==> config.mk <==
export PLATFORM = asap7
export DESIGN_NAME = icb_addr_splt_flat
export DESIGN_NICKNAME = d
export VERILOG_FILES = /design/src/rtl/icb_addr_splt_if.sv /design/src/rtl/icb_addr_splt.sv /design/src/flat_wrapper.sv
export SDC_FILE = /design/constraint.sdc
export NUM_CORES = 1
export LEC_CHECK = 0
export BUFFER_PORTS_ARGS = -buffer_cell BUFx2_ASAP7_75t_R
export CAP_MARGIN = 25
export CORE_AREA = 1 1 29.6 29.8
export CORNER = WC
export CTS_BUF_LIST = BUFx8_ASAP7_75t_R
export DETAILED_ROUTE_END_ITERATION = 8
export DIE_AREA = 0 0 30.6 30.8
export SETUP_SLACK_MARGIN = 2.0
export SLEW_MARGIN = 40
export SYNTH_ARGS = -nofsm -noshare
export SYNTH_HDL_FRONTEND = slang
export SYNTH_SLANG_ARGS = --single-unit
==> constraint.sdc <==
# times in ps, capacitances in fF
create_clock -name clk -period 860 [get_ports clk]
set_input_delay 86 -clock clk [delete_from_list [all_inputs] [get_ports clk]]
set_output_delay 86 -clock clk [all_outputs]
set_load 2 [all_outputs]
==> src/rtl/icb_addr_splt_if.sv <==
// ICB bundle between one upstream master and SPLT_NUM downstream slaves, as seen by the splitter.
// The slave modport is the splitter's view; the master modport is the surrounding system's view.
interface icb_addr_splt_if #(
  parameter int AW       = 32,
  parameter int DW       = 64,
  parameter int USR_W    = 1,
  parameter int SPLT_NUM = 4
);
  logic                       i_icb_cmd_valid;
  logic                       i_icb_cmd_ready;
  logic                       i_icb_cmd_read;
  logic [AW-1:0]              i_icb_cmd_addr;
  logic [DW-1:0]              i_icb_cmd_wdata;
  logic [DW/8-1:0]            i_icb_cmd_wmask;
  logic [USR_W-1:0]           i_icb_cmd_usr;
  logic                       i_icb_rsp_valid;
  logic                       i_icb_rsp_ready;
  logic                       i_icb_rsp_err;
  logic [DW-1:0]              i_icb_rsp_rdata;
  logic [USR_W-1:0]           i_icb_rsp_usr;

  logic [SPLT_NUM-1:0]        o_bus_icb_cmd_valid;
  logic [SPLT_NUM-1:0]        o_bus_icb_cmd_ready;
  logic [SPLT_NUM-1:0]        o_bus_icb_cmd_read;
  logic [SPLT_NUM*AW-1:0]     o_bus_icb_cmd_addr;
  logic [SPLT_NUM*DW-1:0]     o_bus_icb_cmd_wdata;
  logic [SPLT_NUM*DW/8-1:0]   o_bus_icb_cmd_wmask;
  logic [SPLT_NUM*USR_W-1:0]  o_bus_icb_cmd_usr;
  logic [SPLT_NUM-1:0]        o_bus_icb_rsp_valid;
  logic [SPLT_NUM-1:0]        o_bus_icb_rsp_ready;
  logic [SPLT_NUM-1:0]        o_bus_icb_rsp_err;
  logic [SPLT_NUM*DW-1:0]     o_bus_icb_rsp_rdata;
  logic [SPLT_NUM*USR_W-1:0]  o_bus_icb_rsp_usr;

  modport slave (
    input  i_icb_cmd_valid, i_icb_cmd_read, i_icb_cmd_addr, i_icb_cmd_wdata,
    input  i_icb_cmd_wmask, i_icb_cmd_usr, i_icb_rsp_ready,
    output i_icb_cmd_ready, i_icb_rsp_valid, i_icb_rsp_err, i_icb_rsp_rdata, i_icb_rsp_usr,
    output o_bus_icb_cmd_valid, o_bus_icb_cmd_read, o_bus_icb_cmd_addr,
    output o_bus_icb_cmd_wdata, o_bus_icb_cmd_wmask, o_bus_icb_cmd_usr, o_bus_icb_rsp_ready,
    input  o_bus_icb_cmd_ready, o_bus_icb_rsp_valid, o_bus_icb_rsp_err,
    input  o_bus_icb_rsp_rdata, o_bus_icb_rsp_usr
  );

  modport master (
    output i_icb_cmd_valid, i_icb_cmd_read, i_icb_cmd_addr, i_icb_cmd_wdata,
    output i_icb_cmd_wmask, i_icb_cmd_usr, i_icb_rsp_ready,
    input  i_icb_cmd_ready, i_icb_rsp_valid, i_icb_rsp_err, i_icb_rsp_rdata, i_icb_rsp_usr,
    input  o_bus_icb_cmd_valid, o_bus_icb_cmd_read, o_bus_icb_cmd_addr,
    input  o_bus_icb_cmd_wdata, o_bus_icb_cmd_wmask, o_bus_icb_cmd_usr, o_bus_icb_rsp_ready,
    output o_bus_icb_cmd_ready, o_bus_icb_rsp_valid, o_bus_icb_rsp_err,
    output o_bus_icb_rsp_rdata, o_bus_icb_rsp_usr
  );
endinterface

==> src/rtl/icb_addr_splt.sv <==
// ICB 1-to-N address-decoding splitter with in-order responses via an encoded port-id FIFO.
// Command passes through combinationally; response returns >=1 cycle later; full FIFO or per-port limit stalls commands.
module icb_addr_splt #(
  parameter int                     AW            = 32,
  parameter int                     DW            = 64,
  parameter int                     USR_W         = 1,
  parameter int                     SPLT_NUM      = 4,
  parameter int                     OUTS_NUM      = 8,
  parameter int                     PORT_OUTS_MAX = 4,
  parameter logic [SPLT_NUM*AW-1:0] REGION_BASE   = '0,
  parameter logic [SPLT_NUM*AW-1:0] REGION_MASK   = '0,
  parameter logic [63:0]            ERR_RDATA     = 64'hDEAD_BEEF_DEAD_BEEF
) (
  input  logic                      clk,
  input  logic                      rst,
  icb_addr_splt_if.slave            bus,
  output logic [$clog2(OUTS_NUM):0] outs_cnt,
  output logic                      dec_err_evt
);
  localparam int ID_W = $clog2(SPLT_NUM + 1);
  localparam int PW   = $clog2(OUTS_NUM);
  localparam int CW   = $clog2(PORT_OUTS_MAX + 1);
  localparam logic [ID_W-1:0] ID_ERR = ID_W'(SPLT_NUM);

  logic [ID_W-1:0]     r_fifo [OUTS_NUM];
  logic [PW:0]         r_wptr, r_rptr;
  logic [CW-1:0]       r_cnt [SPLT_NUM];
  logic                r_err_pend;
  logic [USR_W-1:0]    r_err_usr;
  logic                r_dec_err;

  logic [ID_W-1:0]     w_sel, w_head;
  logic                w_full, w_empty, w_cmd_ok, w_push, w_pop;
  logic [SPLT_NUM-1:0] w_port_ok, w_cmd_vld, w_bus_rsp_rdy;
  logic                w_rsp_vld, w_rsp_err;
  logic [DW-1:0]       w_rsp_rdata;
  logic [USR_W-1:0]    w_rsp_usr;

  assign w_full  = (r_wptr[PW] != r_rptr[PW]) && (r_wptr[PW-1:0] == r_rptr[PW-1:0]);
  assign w_empty = (r_wptr == r_rptr);
  assign w_head  = r_fifo[r_rptr[PW-1:0]];

  // Descending scan so the lowest matching region index wins.
  always_comb begin
    w_sel = ID_ERR;
    for (int k = SPLT_NUM - 1; k >= 0; k--) begin
      if ((bus.i_icb_cmd_addr & REGION_MASK[k*AW +: AW]) ==
          (REGION_BASE[k*AW +: AW] & REGION_MASK[k*AW +: AW]))
        w_sel = ID_W'(k);
    end
  end

  always_comb begin
    w_cmd_ok  = 1'b0;
    w_cmd_vld = '0;
    w_port_ok = '0;
    for (int k = 0; k < SPLT_NUM; k++) begin
      w_port_ok[k] = r_cnt[k] < CW'(PORT_OUTS_MAX);
      w_cmd_vld[k] = bus.i_icb_cmd_valid && (w_sel == ID_W'(k)) && !w_full && w_port_ok[k];
      if (w_sel == ID_W'(k))
        w_cmd_ok = w_port_ok[k] && bus.o_bus_icb_cmd_ready[k];
    end
    if (w_sel == ID_ERR)
      w_cmd_ok = !r_err_pend;
  end

  assign bus.i_icb_cmd_ready     = !w_full && w_cmd_ok;
  assign bus.o_bus_icb_cmd_valid = w_cmd_vld;
  assign bus.o_bus_icb_cmd_read  = {SPLT_NUM{bus.i_icb_cmd_read}};
  assign bus.o_bus_icb_cmd_addr  = {SPLT_NUM{bus.i_icb_cmd_addr}};
  assign bus.o_bus_icb_cmd_wdata = {SPLT_NUM{bus.i_icb_cmd_wdata}};
  assign bus.o_bus_icb_cmd_wmask = {SPLT_NUM{bus.i_icb_cmd_wmask}};
  assign bus.o_bus_icb_cmd_usr   = {SPLT_NUM{bus.i_icb_cmd_usr}};
  assign w_push = bus.i_icb_cmd_valid && bus.i_icb_cmd_ready;

  always_comb begin
    w_rsp_vld     = 1'b0;
    w_rsp_err     = 1'b0;
    w_rsp_rdata   = '0;
    w_rsp_usr     = '0;
    w_bus_rsp_rdy = '0;
    if (!w_empty) begin
      if (w_head == ID_ERR) begin
        w_rsp_vld   = r_err_pend;
        w_rsp_err   = 1'b1;
        w_rsp_rdata = DW'(ERR_RDATA);
        w_rsp_usr   = r_err_usr;
      end else begin
        for (int k = 0; k < SPLT_NUM; k++) begin
          if (w_head == ID_W'(k)) begin
            w_rsp_vld        = bus.o_bus_icb_rsp_valid[k];
            w_rsp_err        = bus.o_bus_icb_rsp_err[k];
            w_rsp_rdata      = bus.o_bus_icb_rsp_rdata[k*DW +: DW];
            w_rsp_usr        = bus.o_bus_icb_rsp_usr[k*USR_W +: USR_W];
            w_bus_rsp_rdy[k] = bus.i_icb_rsp_ready;
          end
        end
      end
    end
  end

  assign bus.i_icb_rsp_valid     = w_rsp_vld;
  assign bus.i_icb_rsp_err       = w_rsp_err;
  assign bus.i_icb_rsp_rdata     = w_rsp_rdata;
  assign bus.i_icb_rsp_usr       = w_rsp_usr;
  assign bus.o_bus_icb_rsp_ready = w_bus_rsp_rdy;
  assign w_pop = w_rsp_vld && bus.i_icb_rsp_ready;

  always_ff @(posedge clk) begin
    if (w_push)
      r_fifo[r_wptr[PW-1:0]] <= w_sel;
  end

  always_ff @(posedge clk or negedge rst) begin
    if (!rst) begin
      r_wptr     <= '0;
      r_rptr     <= '0;
      r_err_pend <= 1'b0;
      r_err_usr  <= '0;
      r_dec_err  <= 1'b0;
      for (int k = 0; k < SPLT_NUM; k++)
        r_cnt[k] <= '0;
    end else begin
      if (w_push)
        r_wptr <= r_wptr + 1'b1;
      if (w_pop)
        r_rptr <= r_rptr + 1'b1;
      r_dec_err <= w_push && (w_sel == ID_ERR);
      // Accepting an error command needs !r_err_pend and popping one needs r_err_pend, so set/clear never collide.
      if (w_push && (w_sel == ID_ERR)) begin
        r_err_pend <= 1'b1;
        r_err_usr  <= bus.i_icb_cmd_usr;
      end else if (w_pop && (w_head == ID_ERR)) begin
        r_err_pend <= 1'b0;
      end
      for (int k = 0; k < SPLT_NUM; k++) begin
        case ({w_push && (w_sel == ID_W'(k)), w_pop && (w_head == ID_W'(k))})
          2'b10:   r_cnt[k] <= r_cnt[k] + CW'(1);
          2'b01:   r_cnt[k] <= r_cnt[k] - CW'(1);
          default: r_cnt[k] <= r_cnt[k];
        endcase
      end
    end
  end

  assign outs_cnt    = r_wptr - r_rptr;
  assign dec_err_evt = r_dec_err;

  a_no_rsp_when_idle: assert property (@(posedge clk) disable iff (!rst)
    !(w_empty && (|bus.o_bus_icb_rsp_valid)));
endmodule

==> src/flat_wrapper.sv <==
// flat-port wrapper written by rule: the top's interface ports become plain ports
module icb_addr_splt_flat 
#(
  parameter int                     AW            = 32,
  parameter int                     DW            = 64,
  parameter int                     USR_W         = 1,
  parameter int                     SPLT_NUM      = 4,
  parameter int                     OUTS_NUM      = 8,
  parameter int                     PORT_OUTS_MAX = 4,
  parameter logic [SPLT_NUM*AW-1:0] REGION_BASE   = '0,
  parameter logic [SPLT_NUM*AW-1:0] REGION_MASK   = '0,
  parameter logic [63:0]            ERR_RDATA     = 64'hDEAD_BEEF_DEAD_BEEF
)
  (clk, rst, outs_cnt, dec_err_evt, bus_i_icb_cmd_valid, bus_i_icb_cmd_read, bus_i_icb_cmd_addr, bus_i_icb_cmd_wdata, bus_i_icb_cmd_wmask, bus_i_icb_cmd_usr, bus_i_icb_rsp_ready, bus_i_icb_cmd_ready, bus_i_icb_rsp_valid, bus_i_icb_rsp_err, bus_i_icb_rsp_rdata, bus_i_icb_rsp_usr, bus_o_bus_icb_cmd_valid, bus_o_bus_icb_cmd_read, bus_o_bus_icb_cmd_addr, bus_o_bus_icb_cmd_wdata, bus_o_bus_icb_cmd_wmask, bus_o_bus_icb_cmd_usr, bus_o_bus_icb_rsp_ready, bus_o_bus_icb_cmd_ready, bus_o_bus_icb_rsp_valid, bus_o_bus_icb_rsp_err, bus_o_bus_icb_rsp_rdata, bus_o_bus_icb_rsp_usr);
  icb_addr_splt_if #(.AW(AW), .DW(DW), .USR_W(USR_W), .SPLT_NUM(SPLT_NUM)) bus_i ();
  input  logic clk;
  input  logic rst;
  output logic [$clog2(OUTS_NUM):0] outs_cnt;
  output logic dec_err_evt;
  input wire logic [$bits(bus_i.i_icb_cmd_valid)-1:0] bus_i_icb_cmd_valid;
  input wire logic [$bits(bus_i.i_icb_cmd_read)-1:0] bus_i_icb_cmd_read;
  input wire logic [$bits(bus_i.i_icb_cmd_addr)-1:0] bus_i_icb_cmd_addr;
  input wire logic [$bits(bus_i.i_icb_cmd_wdata)-1:0] bus_i_icb_cmd_wdata;
  input wire logic [$bits(bus_i.i_icb_cmd_wmask)-1:0] bus_i_icb_cmd_wmask;
  input wire logic [$bits(bus_i.i_icb_cmd_usr)-1:0] bus_i_icb_cmd_usr;
  input wire logic [$bits(bus_i.i_icb_rsp_ready)-1:0] bus_i_icb_rsp_ready;
  output wire logic [$bits(bus_i.i_icb_cmd_ready)-1:0] bus_i_icb_cmd_ready;
  output wire logic [$bits(bus_i.i_icb_rsp_valid)-1:0] bus_i_icb_rsp_valid;
  output wire logic [$bits(bus_i.i_icb_rsp_err)-1:0] bus_i_icb_rsp_err;
  output wire logic [$bits(bus_i.i_icb_rsp_rdata)-1:0] bus_i_icb_rsp_rdata;
  output wire logic [$bits(bus_i.i_icb_rsp_usr)-1:0] bus_i_icb_rsp_usr;
  output wire logic [$bits(bus_i.o_bus_icb_cmd_valid)-1:0] bus_o_bus_icb_cmd_valid;
  output wire logic [$bits(bus_i.o_bus_icb_cmd_read)-1:0] bus_o_bus_icb_cmd_read;
  output wire logic [$bits(bus_i.o_bus_icb_cmd_addr)-1:0] bus_o_bus_icb_cmd_addr;
  output wire logic [$bits(bus_i.o_bus_icb_cmd_wdata)-1:0] bus_o_bus_icb_cmd_wdata;
  output wire logic [$bits(bus_i.o_bus_icb_cmd_wmask)-1:0] bus_o_bus_icb_cmd_wmask;
  output wire logic [$bits(bus_i.o_bus_icb_cmd_usr)-1:0] bus_o_bus_icb_cmd_usr;
  output wire logic [$bits(bus_i.o_bus_icb_rsp_ready)-1:0] bus_o_bus_icb_rsp_ready;
  input wire logic [$bits(bus_i.o_bus_icb_cmd_ready)-1:0] bus_o_bus_icb_cmd_ready;
  input wire logic [$bits(bus_i.o_bus_icb_rsp_valid)-1:0] bus_o_bus_icb_rsp_valid;
  input wire logic [$bits(bus_i.o_bus_icb_rsp_err)-1:0] bus_o_bus_icb_rsp_err;
  input wire logic [$bits(bus_i.o_bus_icb_rsp_rdata)-1:0] bus_o_bus_icb_rsp_rdata;
  input wire logic [$bits(bus_i.o_bus_icb_rsp_usr)-1:0] bus_o_bus_icb_rsp_usr;
  assign bus_i.i_icb_cmd_valid = bus_i_icb_cmd_valid;
  assign bus_i.i_icb_cmd_read = bus_i_icb_cmd_read;
  assign bus_i.i_icb_cmd_addr = bus_i_icb_cmd_addr;
  assign bus_i.i_icb_cmd_wdata = bus_i_icb_cmd_wdata;
  assign bus_i.i_icb_cmd_wmask = bus_i_icb_cmd_wmask;
  assign bus_i.i_icb_cmd_usr = bus_i_icb_cmd_usr;
  assign bus_i.i_icb_rsp_ready = bus_i_icb_rsp_ready;
  assign bus_i_icb_cmd_ready = bus_i.i_icb_cmd_ready;
  assign bus_i_icb_rsp_valid = bus_i.i_icb_rsp_valid;
  assign bus_i_icb_rsp_err = bus_i.i_icb_rsp_err;
  assign bus_i_icb_rsp_rdata = bus_i.i_icb_rsp_rdata;
  assign bus_i_icb_rsp_usr = bus_i.i_icb_rsp_usr;
  assign bus_o_bus_icb_cmd_valid = bus_i.o_bus_icb_cmd_valid;
  assign bus_o_bus_icb_cmd_read = bus_i.o_bus_icb_cmd_read;
  assign bus_o_bus_icb_cmd_addr = bus_i.o_bus_icb_cmd_addr;
  assign bus_o_bus_icb_cmd_wdata = bus_i.o_bus_icb_cmd_wdata;
  assign bus_o_bus_icb_cmd_wmask = bus_i.o_bus_icb_cmd_wmask;
  assign bus_o_bus_icb_cmd_usr = bus_i.o_bus_icb_cmd_usr;
  assign bus_o_bus_icb_rsp_ready = bus_i.o_bus_icb_rsp_ready;
  assign bus_i.o_bus_icb_cmd_ready = bus_o_bus_icb_cmd_ready;
  assign bus_i.o_bus_icb_rsp_valid = bus_o_bus_icb_rsp_valid;
  assign bus_i.o_bus_icb_rsp_err = bus_o_bus_icb_rsp_err;
  assign bus_i.o_bus_icb_rsp_rdata = bus_o_bus_icb_rsp_rdata;
  assign bus_i.o_bus_icb_rsp_usr = bus_o_bus_icb_rsp_usr;
  icb_addr_splt #(.AW(AW), .DW(DW), .USR_W(USR_W), .SPLT_NUM(SPLT_NUM), .OUTS_NUM(OUTS_NUM), .PORT_OUTS_MAX(PORT_OUTS_MAX), .REGION_BASE(REGION_BASE), .REGION_MASK(REGION_MASK), .ERR_RDATA(ERR_RDATA)) u_core (.clk(clk), .rst(rst), .bus(bus_i), .outs_cnt(outs_cnt), .dec_err_evt(dec_err_evt));
endmodule
Yosys cells after proc, flatten, opt, wreduce, memory -nomap -nowiden

Index checks and enable logic that the tools add are counted.

Bits in registers: 11
Latch bits: 0
RAM bits: 0
Bits in read-only memories: 0
Memories kept: 0

Add/subtract/negate cells: 5
$mul: 0
Div/mod/pow operators: 0
Order comparisons: 1
Eq/ne operators: 9
Shift operators: 0
Multiplexer cells: 31
Bitwise operators: 0
Reductions and logical operators: 11

Operator list:

| kind                                                               | number |
|---|---|
| 64-bit two-way mux                                                 | 6 |
| 1-bit two-way mux                                                  | 22 |
| 4-bit by 1-bit adder with 4-bit output, second input constant      | 2 |
| 1-bit logical AND                                                  | 8 |
| 4-bit two-way mux                                                  | 2 |
| 3-bit by 2-bit == test with 1-bit output, both inputs constant     | 2 |
| 3-bit one-hot mux with 2 select lines                              | 1 |
| 4-bit == test                                                      | 1 |
| 4-bit subtractor                                                   | 1 |
| 3-bit by 1-bit adder with 3-bit output, second input constant      | 1 |
| 3-bit by 1-bit == test with 1-bit output, both inputs constant     | 1 |
| 3-bit == test                                                      | 1 |
| 3-bit == test, both inputs constant                                | 1 |
| 3-bit logical NOT, first input constant                            | 1 |
| 3-bit less-than comparator, second input constant                  | 1 |
| 3-bit by 1-bit subtractor with 3-bit output, second input constant | 1 |
| 2-bit by 1-bit == test with 1-bit output, second input constant    | 1 |
| 2-bit == test, second input constant                               | 1 |
| 2-bit nonzero test                                                 | 1 |
| 1-bit logical NOT                                                  | 1 |
| 1-bit != test                                                      | 1 |

Logic depth before layout (Yosys ltp)

Gate-level depths: netlist (run 1).

Depth after elaboration: 11
Depth in mapped cells: 6
Mapped depth without buffers: 6

Worst setup path before layout (run 1)

OpenSTA, ideal clock, no wires.

Path kind: register to output
Start: reg u_core.r_rptr[1]
End: out bus_i_icb_rsp_rdata[43]
Data arrival time: 389.6 ps
Required time: 774.0 ps
Setup slack: 384.4 ps
Stages on the path, launching flop included: 6
Path through: DFFASRHQNx1 -> XOR2x2 -> OR4x2 -> BUFx2 -> BUFx2 -> AND2x2

Word-level cells in the longest chain between the ends: 2

RTL lines:

| item                     | RTL line             | text |
|---|---|---|
| start: declaration       | icb_addr_splt.sv:26  | `logic [PW:0] r_wptr, r_rptr;` |
| start signal: assignment | icb_addr_splt.sv:127 | `r_rptr <= r_rptr + 1'b1;` |
| 4-bit == test            | icb_addr_splt.sv:40  | `assign w_empty = (r_wptr == r_rptr);` |
| 64-bit two-way mux       | icb_addr_splt.sv:82  | `if (!w_empty) begin` |
| end: declaration         | flat_wrapper.sv:30   | `output wire logic [$bits(bus_i.i_icb_rsp_rdata)-1:0] bus_i_icb_rsp_rdata;` |

No other way between the ends.

Worst setup path after layout (run 1)

Start: reg u_core.r_rptr[1]
End: out bus_i_icb_rsp_rdata[17]

The elaborated chain is that of the path after synthesis.

==> impl_metrics.sql, run 1 <==
INSERT INTO impl_metrics (metric_group, metric, value, unit) VALUES
('floorplanning', 'floorplan.rows', '106', ''),
('cts', 'cts_tree', 'built', ''),
('detailed_routing', 'm3RoutedLength', '595', 'µm'),
('critical_path', 'path_class', 'flop to primary output', ''),
('layout', 'area_delta_synth_final', '-25.1', '%'),
('cts', 'cts_made_buffers', '3', ''),
('layout', 'finalNonFillerCells', '569', ''),
('synth', 'yosys.area.top_type', 'BUFx2_ASAP7_75t_R', ''),
('run', 'maxCapViolCount', '0', ''),
('detailed_routing', 'dr_wl_m4', '439', 'µm'),
('synth', 'share_of_synthesized_area_occupied_by_flip_flops_and_latches', '8.58', '%'),
('placed_design', 'placedCellCount', '565', ''),
('detailed_routing', 'post-route-drc-count', '0', ''),
('cts', 'clkLatencyLatePin', '61', 'ps'),
('detailed_routing', 'ant_nets', '0', ''),
('layout', 'drive_gt1_share', '79.2', '%'),
('synth', 'post_synth_main_area_contributors', 'BUFx2_ASAP7_75t_R, AND2x2_ASAP7_75t_R, DFFASRHQNx1_ASAP7_75t_R', ''),
('cts', 'clk_pin_slew', '18', 'ps'),
('sta', 'layout_setup_ws', '205', 'ps'),
('cts', 'cts.repair_timing.setup_buffer_count', '0', ''),
('synth', 'synthesis.yosys.warnings', '1', ''),
('power', 'static-leakage-power', '323', 'nW'),
('detailed_routing', 'routed_wire_length_per_instance', '3.66', 'µm'),
('layout', 'num_antenna_cells', '0', ''),
('global_route', 'number_of_global_route_vias_before_repair', '2439', ''),
('layout', 'fill_cells', '2944', ''),
('critical_path', 'crit_arrival', '569', 'ps'),
('floorplanning', 'chipWidth', '30.6', 'µm'),
('layout', 'post-route-cell-area', '36.4', 'µm²'),
('sta', 'finalHoldViolations', '0', ''),
('detailed_routing', 'vias_per_cell', '4.64', ''),
('synth', 'synth_cell_types', '25', ''),
('placed_design', 'place_worst_setup_slack', '269', 'ps'),
('floorplanning', 'initial_utilization', '5.94', '%'),
('floorplanning', 'die_height', '30.8', 'µm'),
('detailed_routing', 'sum_of_routed_wire_segments_on_m2', '538', 'µm'),
('sta', 'max_freq', '1530', 'MHz'),
('synth', 'synth.top_cell.area_share', '65.7', '%'),
('synth', 'postSynthAreaPerCell', '0.0845', 'µm²'),
('power', 'ir_drop', '1100', 'µV'),
('placed_design', 'port_buffers', '145', ''),
('layout', 'design.final.nets', '688', ''),
('detailed_routing', 'drt_iter0_markers', '48', ''),
('sta', 'tightestPinTransition', '122', 'ps'),
('placed_design', 'finalWeightedCongestion', '0.495', ''),
('critical_path', 'cp.required', '774', 'ps'),
('cts', 'cts-root-buf', 'BUFx8_ASAP7_75t_R', ''),
('global_route', 'grt_max_degree', '49', ''),
('detailed_routing', 'detailedRoute.firstPassIterationCount', '2', ''),
('cts', 'ctsHtreeMaxLevel', '1', ''),
('layout', 'multi_input_gate_area', '12.0', 'µm²'),
('critical_path', 'timing.critical_path.fanout_max', '48', ''),
('sta', 'finalSetupViolations', '0', ''),
('outcome', 'run_status', 'finished, final reports clean', ''),
('floorplanning', 'fp.coreArea', '818', 'µm²'),
('sta', 'relSlewSlack', '62.0', '%'),
('worst_hold_path', 'holdCritPathClass', 'input pin to asynchronous set/reset pin', ''),
('global_route', 'global_route.overflow_total', '0', ''),
('global_route', 'grt_use_total', '2.43', '%'),
('sta', 'finalSetupTns', '0', 'ps'),
('synth', 'ys_ff_latch', '11', ''),
('sta', 'rsz0062_at_grt', 'false', ''),
('floorplanning', 'die-area', '942', 'µm²'),
('global_route', 'global_route_wire_length_before_repair', '2470', 'µm'),
('detailed_routing', 'total_vias_in_the_final_route', '2638', ''),
('floorplanning', 'ios', '887', ''),
('cts', 'ctsLongestPathBuffers', '2', ''),
('cts', 'cts.sink_count', '11', ''),
('sta', 'slew_viol_final', '0', ''),
('placed_design', 'detailed_place.area', '35.8', 'µm²'),
('synth', 'synthesis.area', '48.6', 'µm²'),
('placed_design', 'post-dp-hpwl', '1880', 'µm'),
('critical_path', 'crit_path_end_kind', 'primary output', ''),
('power', 'p_per_area', '5170', 'nW/µm²'),
('synth', 'synth_cells', '575', ''),
('sta', 'final_period_minus_worst_setup_slack', '655', 'ps'),
('detailed_routing', 'wl', '2090', 'µm'),
('cts', 'post_cts.resized_instances', '0', ''),
('layout', 'layout.area.seq', '4.17', 'µm²'),
('sta', 'finalCritPeriodShare', '76.2', '%'),
('critical_path', 'crit_path_start_kind', 'flop', ''),
('sta', 'worst_clock_skew', '2.50', 'ps'),
('cts', 'cts.hold.buffers_added', '0', '');
area by class of cell:
cell class	count	area share [%]
Clock buffer	3	1.44
Clock inverter	1	0.160
Inverter	8	1.08
Multi-Input combinational cell	116	33.0
Sequential cell	11	11.5
Tap cell	266	21.3
Tie cell	18	2.16
Timing Repair Buffer	146	29.4
cells in the final DEF (no fill, tap or decap):
cell type and instances:
OR3x1_ASAP7_75t_R 4, BUFx5_ASAP7_75t_R 1, BUFx8_ASAP7_75t_R 3, XNOR2x2_ASAP7_75t_R 8, XOR2x2_ASAP7_75t_R 5, AOI211x1_ASAP7_75t_R 1, NAND3x1_ASAP7_75t_R 1, DFFASRHQNx1_ASAP7_75t_R 11
INVx2_ASAP7_75t_R 1, INVx1_ASAP7_75t_R 7, AND3x2_ASAP7_75t_R 1, OR4x2_ASAP7_75t_R 2, TIELOx1_ASAP7_75t_R 7, TIEHIx1_ASAP7_75t_R 11, NAND2x1_ASAP7_75t_R 3, OA211x2_ASAP7_75t_R 1
AND2x2_ASAP7_75t_R 69, BUFx2_ASAP7_75t_R 145, NOR2x1_ASAP7_75t_R 4, FAx1_ASAP7_75t_R 2, OR2x4_ASAP7_75t_R 1, OAI21x1_ASAP7_75t_R 2, AND4x2_ASAP7_75t_R 2, AOI21x1_ASAP7_75t_R 1
XNOR2x1_ASAP7_75t_R 2, AOI22x1_ASAP7_75t_R 1, AND3x1_ASAP7_75t_R 6, INVx4_ASAP7_75t_R 1
flip-flops by register name (all words and copies together), names as in the netlist:
| name | count |
|---|---|
| u_core.r_wptr | 4 |
| u_core.r_rptr | 4 |
| u_core.r_cnt | 3 |
cell usage after synthesis:
cell                     instances
OR2x4_ASAP7_75t_R                1
NAND3x1_ASAP7_75t_R              1
TIEHIx1_ASAP7_75t_R              1
AOI22x1_ASAP7_75t_R              1
AOI211x1_ASAP7_75t_R             1
NAND2x1_ASAP7_75t_R              3
NOR2x1_ASAP7_75t_R               4
OR3x1_ASAP7_75t_R                4
BUFx2_ASAP7_75t_R              438
AOI21x1_ASAP7_75t_R              1
TIELOx1_ASAP7_75t_R              1
OA211x2_ASAP7_75t_R              1
OR4x2_ASAP7_75t_R                2
XNOR2x1_ASAP7_75t_R              2
XOR2x2_ASAP7_75t_R               5
AND2x2_ASAP7_75t_R              69
XNOR2x2_ASAP7_75t_R              8
AND3x1_ASAP7_75t_R               6
INVx1_ASAP7_75t_R                7
INVx4_ASAP7_75t_R                1
AND4x2_ASAP7_75t_R               2
AND3x2_ASAP7_75t_R               1
FAx1_ASAP7_75t_R                 2
OAI21x1_ASAP7_75t_R              2
DFFASRHQNx1_ASAP7_75t_R         11
worst paths after layout:
check,start,endpoint,slack [ps],depth (start not counted)
worst max-delay path,u_core.r_rptr[1]$_DFFE_PN0P_,bus_i_icb_rsp_rdata[17],205,5
worst min-delay path,rst,u_core.r_wptr[0]$_DFFE_PN0P_,28,1
worst max register to register,u_core.r_rptr[1]$_DFFE_PN0P_,u_core.r_cnt[10]$_DFFE_PN0P_,382,5
worst min register to register,u_core.r_cnt[11]$_DFFE_PN0P_,u_core.r_cnt[11]$_DFFE_PN0P_,119,1
max in group asynchronous,rst,u_core.r_rptr[3]$_DFFE_PN0P_,810,1
min in group clk,bus_i_icb_cmd_valid,u_core.r_wptr[0]$_DFFE_PN0P_,115,4
critical path, cell delays in order (launching register included):
cell,delay (ps)
DFFASRHQNx1_ASAP7_75t_R,133
XOR2x2_ASAP7_75t_R,60
OR4x2_ASAP7_75t_R,111
BUFx5_ASAP7_75t_R,90
AND2x2_ASAP7_75t_R,52
BUFx2_ASAP7_75t_R,37
routing by layer:
| metal | GRT usage (%) | part of all wire [%] |
|---|---|---|
| M7 | 0.0467 | 0.24 |
| M6 | 1.19 | 4.8 |
| M5 | 2.61 | 19 |
| M4 | 2.37 | 21 |
| M3 | 3.25 | 29 |
| M2 | 3.55 | 26 |
kinds of logic after synthesis:
| kind of cell | after synthesis | share of synthesized area [%] |
|---|---|---|
| compound gates | 6 | 1.62 |
| xor+xnor | 15 | 5.01 |
| flops | 11 | 8.58 |
| simple gates | 93 | 17.2 |
| buf+inv | 446 | 66.5 |
| fa+ha+maj | 2 | 0.840 |
| other cells | 2 | 0.180 |
report_power, final:
group / switching (W) / internal (W) / leakage (nW)
clock network: 0.00000447 / 0.00000947 / 10.6
registers: 0.0000102 / 0.0000218 / 28.4
logic: 0.0000686 / 0.0000731 / 284
total: 0.0000833 / 0.000104 / 323
metrics by stage:
stage               hold WS [ps]  total power [W]  utilization (%)
finish                      28.1         0.000188             4.45
global route                29.2         0.000201             4.45
CTS                         29.5         0.000195             4.45
detailed placement          97.8         0.000180             4.38
global placement            96.7         0.000180             4.38
floorplan                   57.8         0.000166                -
(Power assumes the default switching activity.)
==> run 2, diff against run 1 <==
Settings changed: CORE_AREA 1 1 29.6 29.8 to 1 1 29.8 30, DIE_AREA 0 0 30.6 30.8 to 0 0 30.8 31.
Clock period 860 ps to 625 ps, I/O delays scaled along.
==> run 2 against run 1 <==
Net effect: sequential power grew 28%; non-clock buffer count increased by 4; worst setup slack worse by 150 ps; hold slack got worse by 23 ps; power up 39%; routed wire length down 3.6%; global-route usage shrank 0.089 points; die area increased by 1.3%; clock-buffer cell count is the same; flip-flop and latch count unchanged; first-iteration DRC count is 56% lower; via count decreased by 2.9%; largest cell class unchanged; largest power group unchanged; highest routed layer unchanged.
==> impl_metrics.sql, run 2 (synthesis results as in run 1) <==
INSERT INTO impl_metrics (metric_group, metric, value, unit) VALUES
('outcome', 'run_status', 'finished, final reports clean', ''),
('layout', 'largest_registers', 'u_core.r_rptr: 4 flops, u_core.r_wptr: 4 flops, u_core.r_cnt: 3 flops', ''),
('floorplanning', 'ios', '887', ''),
('critical_path', 'cp.required', '563', 'ps'),
('layout', 'area_delta_synth_final', '-24.3', '%'),
('critical_path', 'path_class', 'flop to primary output', ''),
('sta', 'slew_viol_final', '0', ''),
('critical_path', 'max_stage_delay', '121', 'ps'),
('floorplanning', 'die-area', '955', 'µm²'),
('sta', 'rsz0062_at_grt', 'false', ''),
('global_route', 'global_route.overflow_total', '0', ''),
('cts', 'ctsLongestPathBuffers', '2', ''),
('global_route', 'global_route_wire_length_before_repair', '2420', 'µm'),
('detailed_routing', 'wl', '2010', 'µm'),
('layout', 'layout.cells.most_common_list', 'BUFx2_ASAP7_75t_R, AND2x2_ASAP7_75t_R, DFFASRHQNx1_ASAP7_75t_R, TIEHIx1_ASAP7_75t_R', ''),
('layout', 'drive_gt1_share', '79.2', '%'),
('global_route', 'grt_max_degree', '40', ''),
('run', 'maxCapViolCount', '0', ''),
('sta', 'tightestPinTransition', '119', 'ps'),
('placed_design', 'post-dp-hpwl', '1840', 'µm'),
('placed_design', 'port_buffers', '145', ''),
('detailed_routing', 'post-route-drc-count', '0', ''),
('floorplanning', 'chipWidth', '30.8', 'µm'),
('floorplanning', 'fp.coreArea', '830', 'µm²'),
('cts', 'cts_tree', 'built', ''),
('cts', 'clk_pin_slew', '18', 'ps'),
('sta', 'finalSetupTns', '0', 'ps'),
('critical_path', 'cells_traversed_along_the_worst_timing_path', 'XOR2x2 -> OR4x2 -> BUFx6f -> AND2x2 -> BUFx2', ''),
('critical_path', 'crit_path_start_kind', 'flop', ''),
('global_route', 'grt_use_total', '2.34', '%'),
('cts', 'post_cts.resized_instances', '0', ''),
('layout', 'num_antenna_cells', '0', ''),
('cts', 'clkLatencyLatePin', '61', 'ps'),
('floorplanning', 'die_height', '31', 'µm'),
('critical_path', 'timing.critical_path.fanout_max', '39', ''),
('critical_path', 'cpMaxStageDelayCell', 'DFFASRHQNx1_ASAP7_75t_R', ''),
('layout', 'finalNonFillerCells', '575', ''),
('sta', 'worst_clock_skew', '1.71', 'ps'),
('cts', 'cts.sink_count', '11', ''),
('detailed_routing', 'ant_nets', '0', ''),
('layout', 'leading_cell_type_in_the_layout_fill_and_taps_excluded', 'BUFx2_ASAP7_75t_R', ''),
('power', 'ir_drop', '1390', 'µV'),
('detailed_routing', 'detailedRoute.firstPassIterationCount', '4', ''),
('power', 'static-leakage-power', '330', 'nW'),
('floorplanning', 'initial_utilization', '5.85', '%'),
('cts', 'cts_made_buffers', '3', ''),
('layout', 'design.final.nets', '692', ''),
('sta', 'finalSetupViolations', '0', ''),
('cts', 'cts.hold.buffers_added', '0', ''),
('cts', 'cts.repair_timing.setup_buffer_count', '0', ''),
('critical_path', 'crit_path_end_kind', 'primary output', ''),
('global_route', 'number_of_global_route_vias_before_repair', '2437', ''),
('sta', 'relSlewSlack', '62.7', '%'),
('detailed_routing', 'routed_wire_length_per_instance', '3.49', 'µm'),
('power', 'p_per_area', '7120', 'nW/µm²'),
('worst_hold_path', 'holdCritPathClass', 'input pin to asynchronous set/reset pin', ''),
('sta', 'finalCritPeriodShare', '90.6', '%'),
('cts', 'cts-root-buf', 'BUFx8_ASAP7_75t_R', ''),
('detailed_routing', 'drt_iter0_markers', '21', ''),
('cts', 'ctsHtreeMaxLevel', '1', ''),
('floorplanning', 'floorplan.rows', '107', ''),
('sta', 'finalHoldViolations', '0', ''),
('placed_design', 'finalWeightedCongestion', '0.498', ''),
('critical_path', 'crit_arrival', '504', 'ps'),
('detailed_routing', 'vias_per_cell', '4.46', ''),
('placed_design', 'placedCellCount', '571', ''),
('detailed_routing', 'total_vias_in_the_final_route', '2562', ''),
('sta', 'final_period_minus_worst_setup_slack', '566', 'ps'),
('sta', 'max_freq', '1770', 'MHz');
## run 2: cell types whose count changed in the layout (fill, tap and decap cells not counted), sizes merged
cell | before | now
BUF | 149 | 153
## run 2: final cells by class
cell class | count | area (µm²)
inverters | 8 | 0.394
multi-input cells | 116 | 12.0
tie cells | 18 | 0.787
fillers | 2918 | 793
repair buffers | 150 | 11.0
well taps | 268 | 7.81
clock inverters | 1 | 0.0437
clock buffers | 3 | 0.525
flip-flops and latches | 11 | 4.17
## run 2: path summary, 6_finish.rpt
kind	from	endpoint	slack, ps	cells past startpoint
max	u_core.r_rptr[2]$_DFFE_PN0P_	bus_i_icb_rsp_rdata[21]	59	5
min	rst	u_core.r_wptr[0]$_DFFE_PN0P_	5	1
max reg2reg	u_core.r_rptr[2]$_DFFE_PN0P_	u_core.r_cnt[10]$_DFFE_PN0P_	158	5
min reg2reg	u_core.r_wptr[0]$_DFFE_PN0P_	u_core.r_wptr[0]$_DFFE_PN0P_	120	3
max in group asynchronous	rst	u_core.r_cnt[10]$_DFFE_PN0P_	600	1
min in group clk	bus_o_bus_icb_cmd_ready[0]	u_core.r_wptr[0]$_DFFE_PN0P_	84	4
## run 2: metal layers
metal	wire (µm)	GRT usage (%)	share of wire, %
M6	100	1.19	5.0
M4	427	2.52	21
M3	597	3.26	30
M2	485	3.13	24
M7	25	0.268	1.2
M5	373	2.24	19
## run 2: where the power goes
group	internal, W	switching, W
clock	0.0000129	0.00000602
combinational	0.000103	0.0000985
sequential	0.0000300	0.0000111
## run 2: worst max-delay path, delay by kind of cell (launching register included)
family,cells,cell delay [ps]
buffers and inverters,2,97
flip-flops,1,121
AND/OR/NAND/NOR,2,147
XOR/XNOR,1,61
## run 2: stage by stage
stage	setup WS (ps)	hold WS (ps)	total power, W	area (µm²)	util (%)
global placement	109	73.9	0.000253	36.2	4.36
floorplan	173	34.3	0.000228	49.3	-
global route	25.9	6.12	0.000281	36.8	4.43
CTS	42.2	5.85	0.000273	36.8	4.43
finish	58.8	5.33	0.000262	36.8	4.43
detailed placement	113	73.8	0.000253	36.2	4.36
==> run 3, diff against run 2 <==
Settings changed: CORE_AREA 1 1 29.8 30 to 1.2 1.2 29.1 29.3, DIE_AREA 0 0 30.8 31 to 0 0 30.3 30.5.
==> run 3 against run 2 <==
Net effect: global-route usage up 0.082 points; clock power about the same; sequential power up 6.1%; register-to-register slack worse by 5 ps; combinational power down 3%; clock skew about the same; routed wire length up 1.9%.
==> impl_metrics.sql, run 3 (synthesis results as in run 1) <==
INSERT INTO impl_metrics (metric_group, metric, value, unit) VALUES
('floorplanning', 'initial_utilization', '6.28', '%'),
('detailed_routing', 'total_vias_in_the_final_route', '2606', ''),
('critical_path', 'regToRegEndpoint', 'u_core.r_cnt[10]$_DFFE_PN0P_', ''),
('floorplanning', 'ios', '887', ''),
('floorplanning', 'die-area', '924', 'µm²'),
('floorplanning', 'floorplan.rows', '103', ''),
('power', 'ir_drop', '1280', 'µV'),
('critical_path', 'path_class', 'flop to primary output', ''),
('power', 'intPower', '0.000144', 'W'),
('global_route', 'global_route.overflow_total', '0', ''),
('sta', 'finalSetupTns', '0', 'ps'),
('power', 'total_design_power', '0.000258', 'W'),
('sta', 'finalHoldViolations', '0', ''),
('sta', 'worst_clock_skew', '1.72', 'ps'),
('power', 'sw_frac_of_total', '44.0', '%'),
('worst_hold_path', 'holdCritPathClass', 'input pin to asynchronous set/reset pin', ''),
('detailed_routing', 'detailedRoute.firstPassIterationCount', '3', ''),
('cts', 'cts.repair_timing.setup_buffer_count', '0', ''),
('sta', 'relSlewSlack', '60.6', '%'),
('layout', 'leading_cell_type_in_the_layout_fill_and_taps_excluded', 'BUFx2_ASAP7_75t_R', ''),
('critical_path', 'worstPathBufferInverterCount', '2', ''),
('outcome', 'run_status', 'finished, final reports clean', ''),
('cts', 'clkLatencyLatePin', '60', 'ps'),
('detailed_routing', 'm3RoutedLength', '619', 'µm'),
('cts', 'ctsLongestPathBuffers', '2', ''),
('critical_path', 'ff2ff_path_depth', '5', ''),
('detailed_routing', 'post-route-drc-count', '0', ''),
('critical_path', 'cp.required', '563', 'ps'),
('placed_design', 'place_worst_setup_slack', '117', 'ps'),
('detailed_routing', 'sum_of_routed_wire_segments_on_m2', '478', 'µm'),
('layout', 'area_delta_synth_final', '-25.4', '%'),
('floorplanning', 'die_height', '30.5', 'µm'),
('placed_design', 'post-dp-hpwl', '1840', 'µm'),
('cts', 'post_cts.resized_instances', '0', ''),
('detailed_routing', 'ant_nets', '0', ''),
('sta', 'rsz0062_at_grt', 'false', ''),
('critical_path', 'cells_traversed_along_the_worst_timing_path', 'XOR2x2 -> OR4x2 -> BUFx6f -> AND2x2 -> BUFx2', ''),
('placed_design', 'port_buffers', '145', ''),
('critical_path', 'worst-r2r-setup-slack', '153', 'ps'),
('critical_path', 'crit_arrival', '512', 'ps'),
('critical_path', 'cp_top_family', 'simple AND/OR/NAND/NOR gates', ''),
('detailed_routing', 'routed_wire_length_per_instance', '3.64', 'µm'),
('detailed_routing', 'drt_iter0_markers', '39', ''),
('critical_path', 'max_stage_delay', '133', 'ps'),
('critical_path', 'timing.critical_path.fanout_max', '48', ''),
('cts', 'clk_pin_slew', '17', 'ps'),
('sta', 'layout_setup_ws', '50.8', 'ps'),
('sta', 'tightestPinTransition', '126', 'ps'),
('sta', 'finalCritPeriodShare', '91.9', '%'),
('sta', 'final_period_minus_worst_setup_slack', '574', 'ps'),
('cts', 'cts-root-buf', 'BUFx8_ASAP7_75t_R', ''),
('power', 'combPwrFrac', '75.8', '%'),
('layout', 'design.final.nets', '689', ''),
('placed_design', 'finalWeightedCongestion', '0.535', ''),
('sta', 'slew_viol_final', '0', ''),
('cts', 'cts_tree', 'built', ''),
('detailed_routing', 'wl', '2050', 'µm'),
('power', 'register_share_of_total_power', '16.9', '%'),
('layout', 'largest_registers', 'u_core.r_rptr: 4 flops, u_core.r_wptr: 4 flops, u_core.r_cnt: 3 flops', ''),
('global_route', 'number_of_global_route_vias_before_repair', '2540', ''),
('cts', 'cts.sink_count', '11', ''),
('floorplanning', 'fp.coreArea', '773', 'µm²'),
('power', 'static-leakage-power', '326', 'nW'),
('layout', 'layout.cells.most_common_list', 'BUFx2_ASAP7_75t_R, AND2x2_ASAP7_75t_R, DFFASRHQNx1_ASAP7_75t_R, TIEHIx1_ASAP7_75t_R', ''),
('power', 'p_per_area', '7130', 'nW/µm²'),
('detailed_routing', 'vias_per_cell', '4.64', ''),
('sta', 'finalSetupViolations', '0', ''),
('power', 'switchingPower', '0.000114', 'W'),
('run', 'maxCapViolCount', '0', ''),
('global_route', 'grt_use_total', '2.42', '%'),
('power', 'share_clk_of_total_power', '7.2', '%'),
('floorplanning', 'chipWidth', '30.3', 'µm'),
('critical_path', 'worst_r2r_startpoint', 'u_core.r_rptr[1]$_DFFE_PN0P_', ''),
('sta', 'max_freq', '1740', 'MHz'),
('layout', 'drive_gt1_share', '78.9', '%'),
('critical_path', 'crit_path_end_kind', 'primary output', ''),
('global_route', 'global_route_wire_length_before_repair', '2440', 'µm'),
('cts', 'cts_made_buffers', '3', ''),
('layout', 'num_antenna_cells', '0', ''),
('cts', 'ctsHtreeMaxLevel', '1', ''),
('critical_path', 'cpMaxStageDelayCell', 'DFFASRHQNx1_ASAP7_75t_R', ''),
('global_route', 'grt_max_degree', '49', ''),
('detailed_routing', 'max_used_layer', 'M7', ''),
('detailed_routing', 'dr_wl_m4', '373', 'µm'),
('cts', 'cts.hold.buffers_added', '0', ''),
('critical_path', 'crit_path_start_kind', 'flop', '');
run 3: changes by cell type in the layout (fill, tap and decap cells not counted), sizes merged:
cell  before  now
BUF      153  150
run 3: stage by stage:
stage	cell area, µm²	instances	utilization (%)	hold slack, ps
floorplan	49.3	591	-	34.3
global placement	35.7	558	4.61	74.1
detailed placement	35.7	558	4.61	73.8
CTS	36.2	562	4.68	7.26
global route	36.2	562	4.68	5.72
finish	36.2	562	4.68	5.31
run 3: worst max path at each step:
stage | start | end | cells after the start
after floorplan | u_core.r_rptr[1]$_DFFE_PN0P_ | bus_i_icb_rsp_rdata[43] | 5
after global placement | u_core.r_rptr[1]$_DFFE_PN0P_ | bus_i_icb_rsp_rdata[9] | 5
after detailed placement | u_core.r_rptr[1]$_DFFE_PN0P_ | bus_i_icb_rsp_rdata[9] | 5
after CTS | u_core.r_rptr[1]$_DFFE_PN0P_ | bus_i_icb_rsp_rdata[9] | 5
after global routing | u_core.r_rptr[1]$_DFFE_PN0P_ | bus_i_icb_rsp_rdata[9] | 5
final | u_core.r_rptr[1]$_DFFE_PN0P_ | bus_i_icb_rsp_rdata[48] | 5
run 3: layout make-up:
type	count	area, µm²
clock buffers	3	0.525
clock inverters	1	0.0437
fillers	2778	737
inverters	8	0.394
multi-input cells	116	12.0
flip-flops and latches	11	4.17
well taps	258	7.52
tie cells	18	0.787
repair buffers	147	10.8
run 3: per-layer routing:
metal	vias to the layer above	global-route usage, %
M2	949	3.17
M7	-	0.175
M5	256	2.69
M1	739	-
M4	411	2.14
M3	233	3.44
M6	18	1.51
run 3: power groups by stage:
| stage | Combinational (W) | Sequential [W] | Clock, W |
|---|---|---|---|
| 6_report | 0.000196 | 0.0000437 | 0.0000187 |
| 3_3_place_gp | 0.000205 | 0.0000441 | 0 |
| 3_5_place_dp | 0.000205 | 0.0000443 | 0 |
| 2_1_floorplan | 0.000186 | 0.0000420 | 0 |
| 5_1_grt | 0.000212 | 0.0000450 | 0.0000195 |
| 4_1_cts | 0.000205 | 0.0000440 | 0.0000188 |
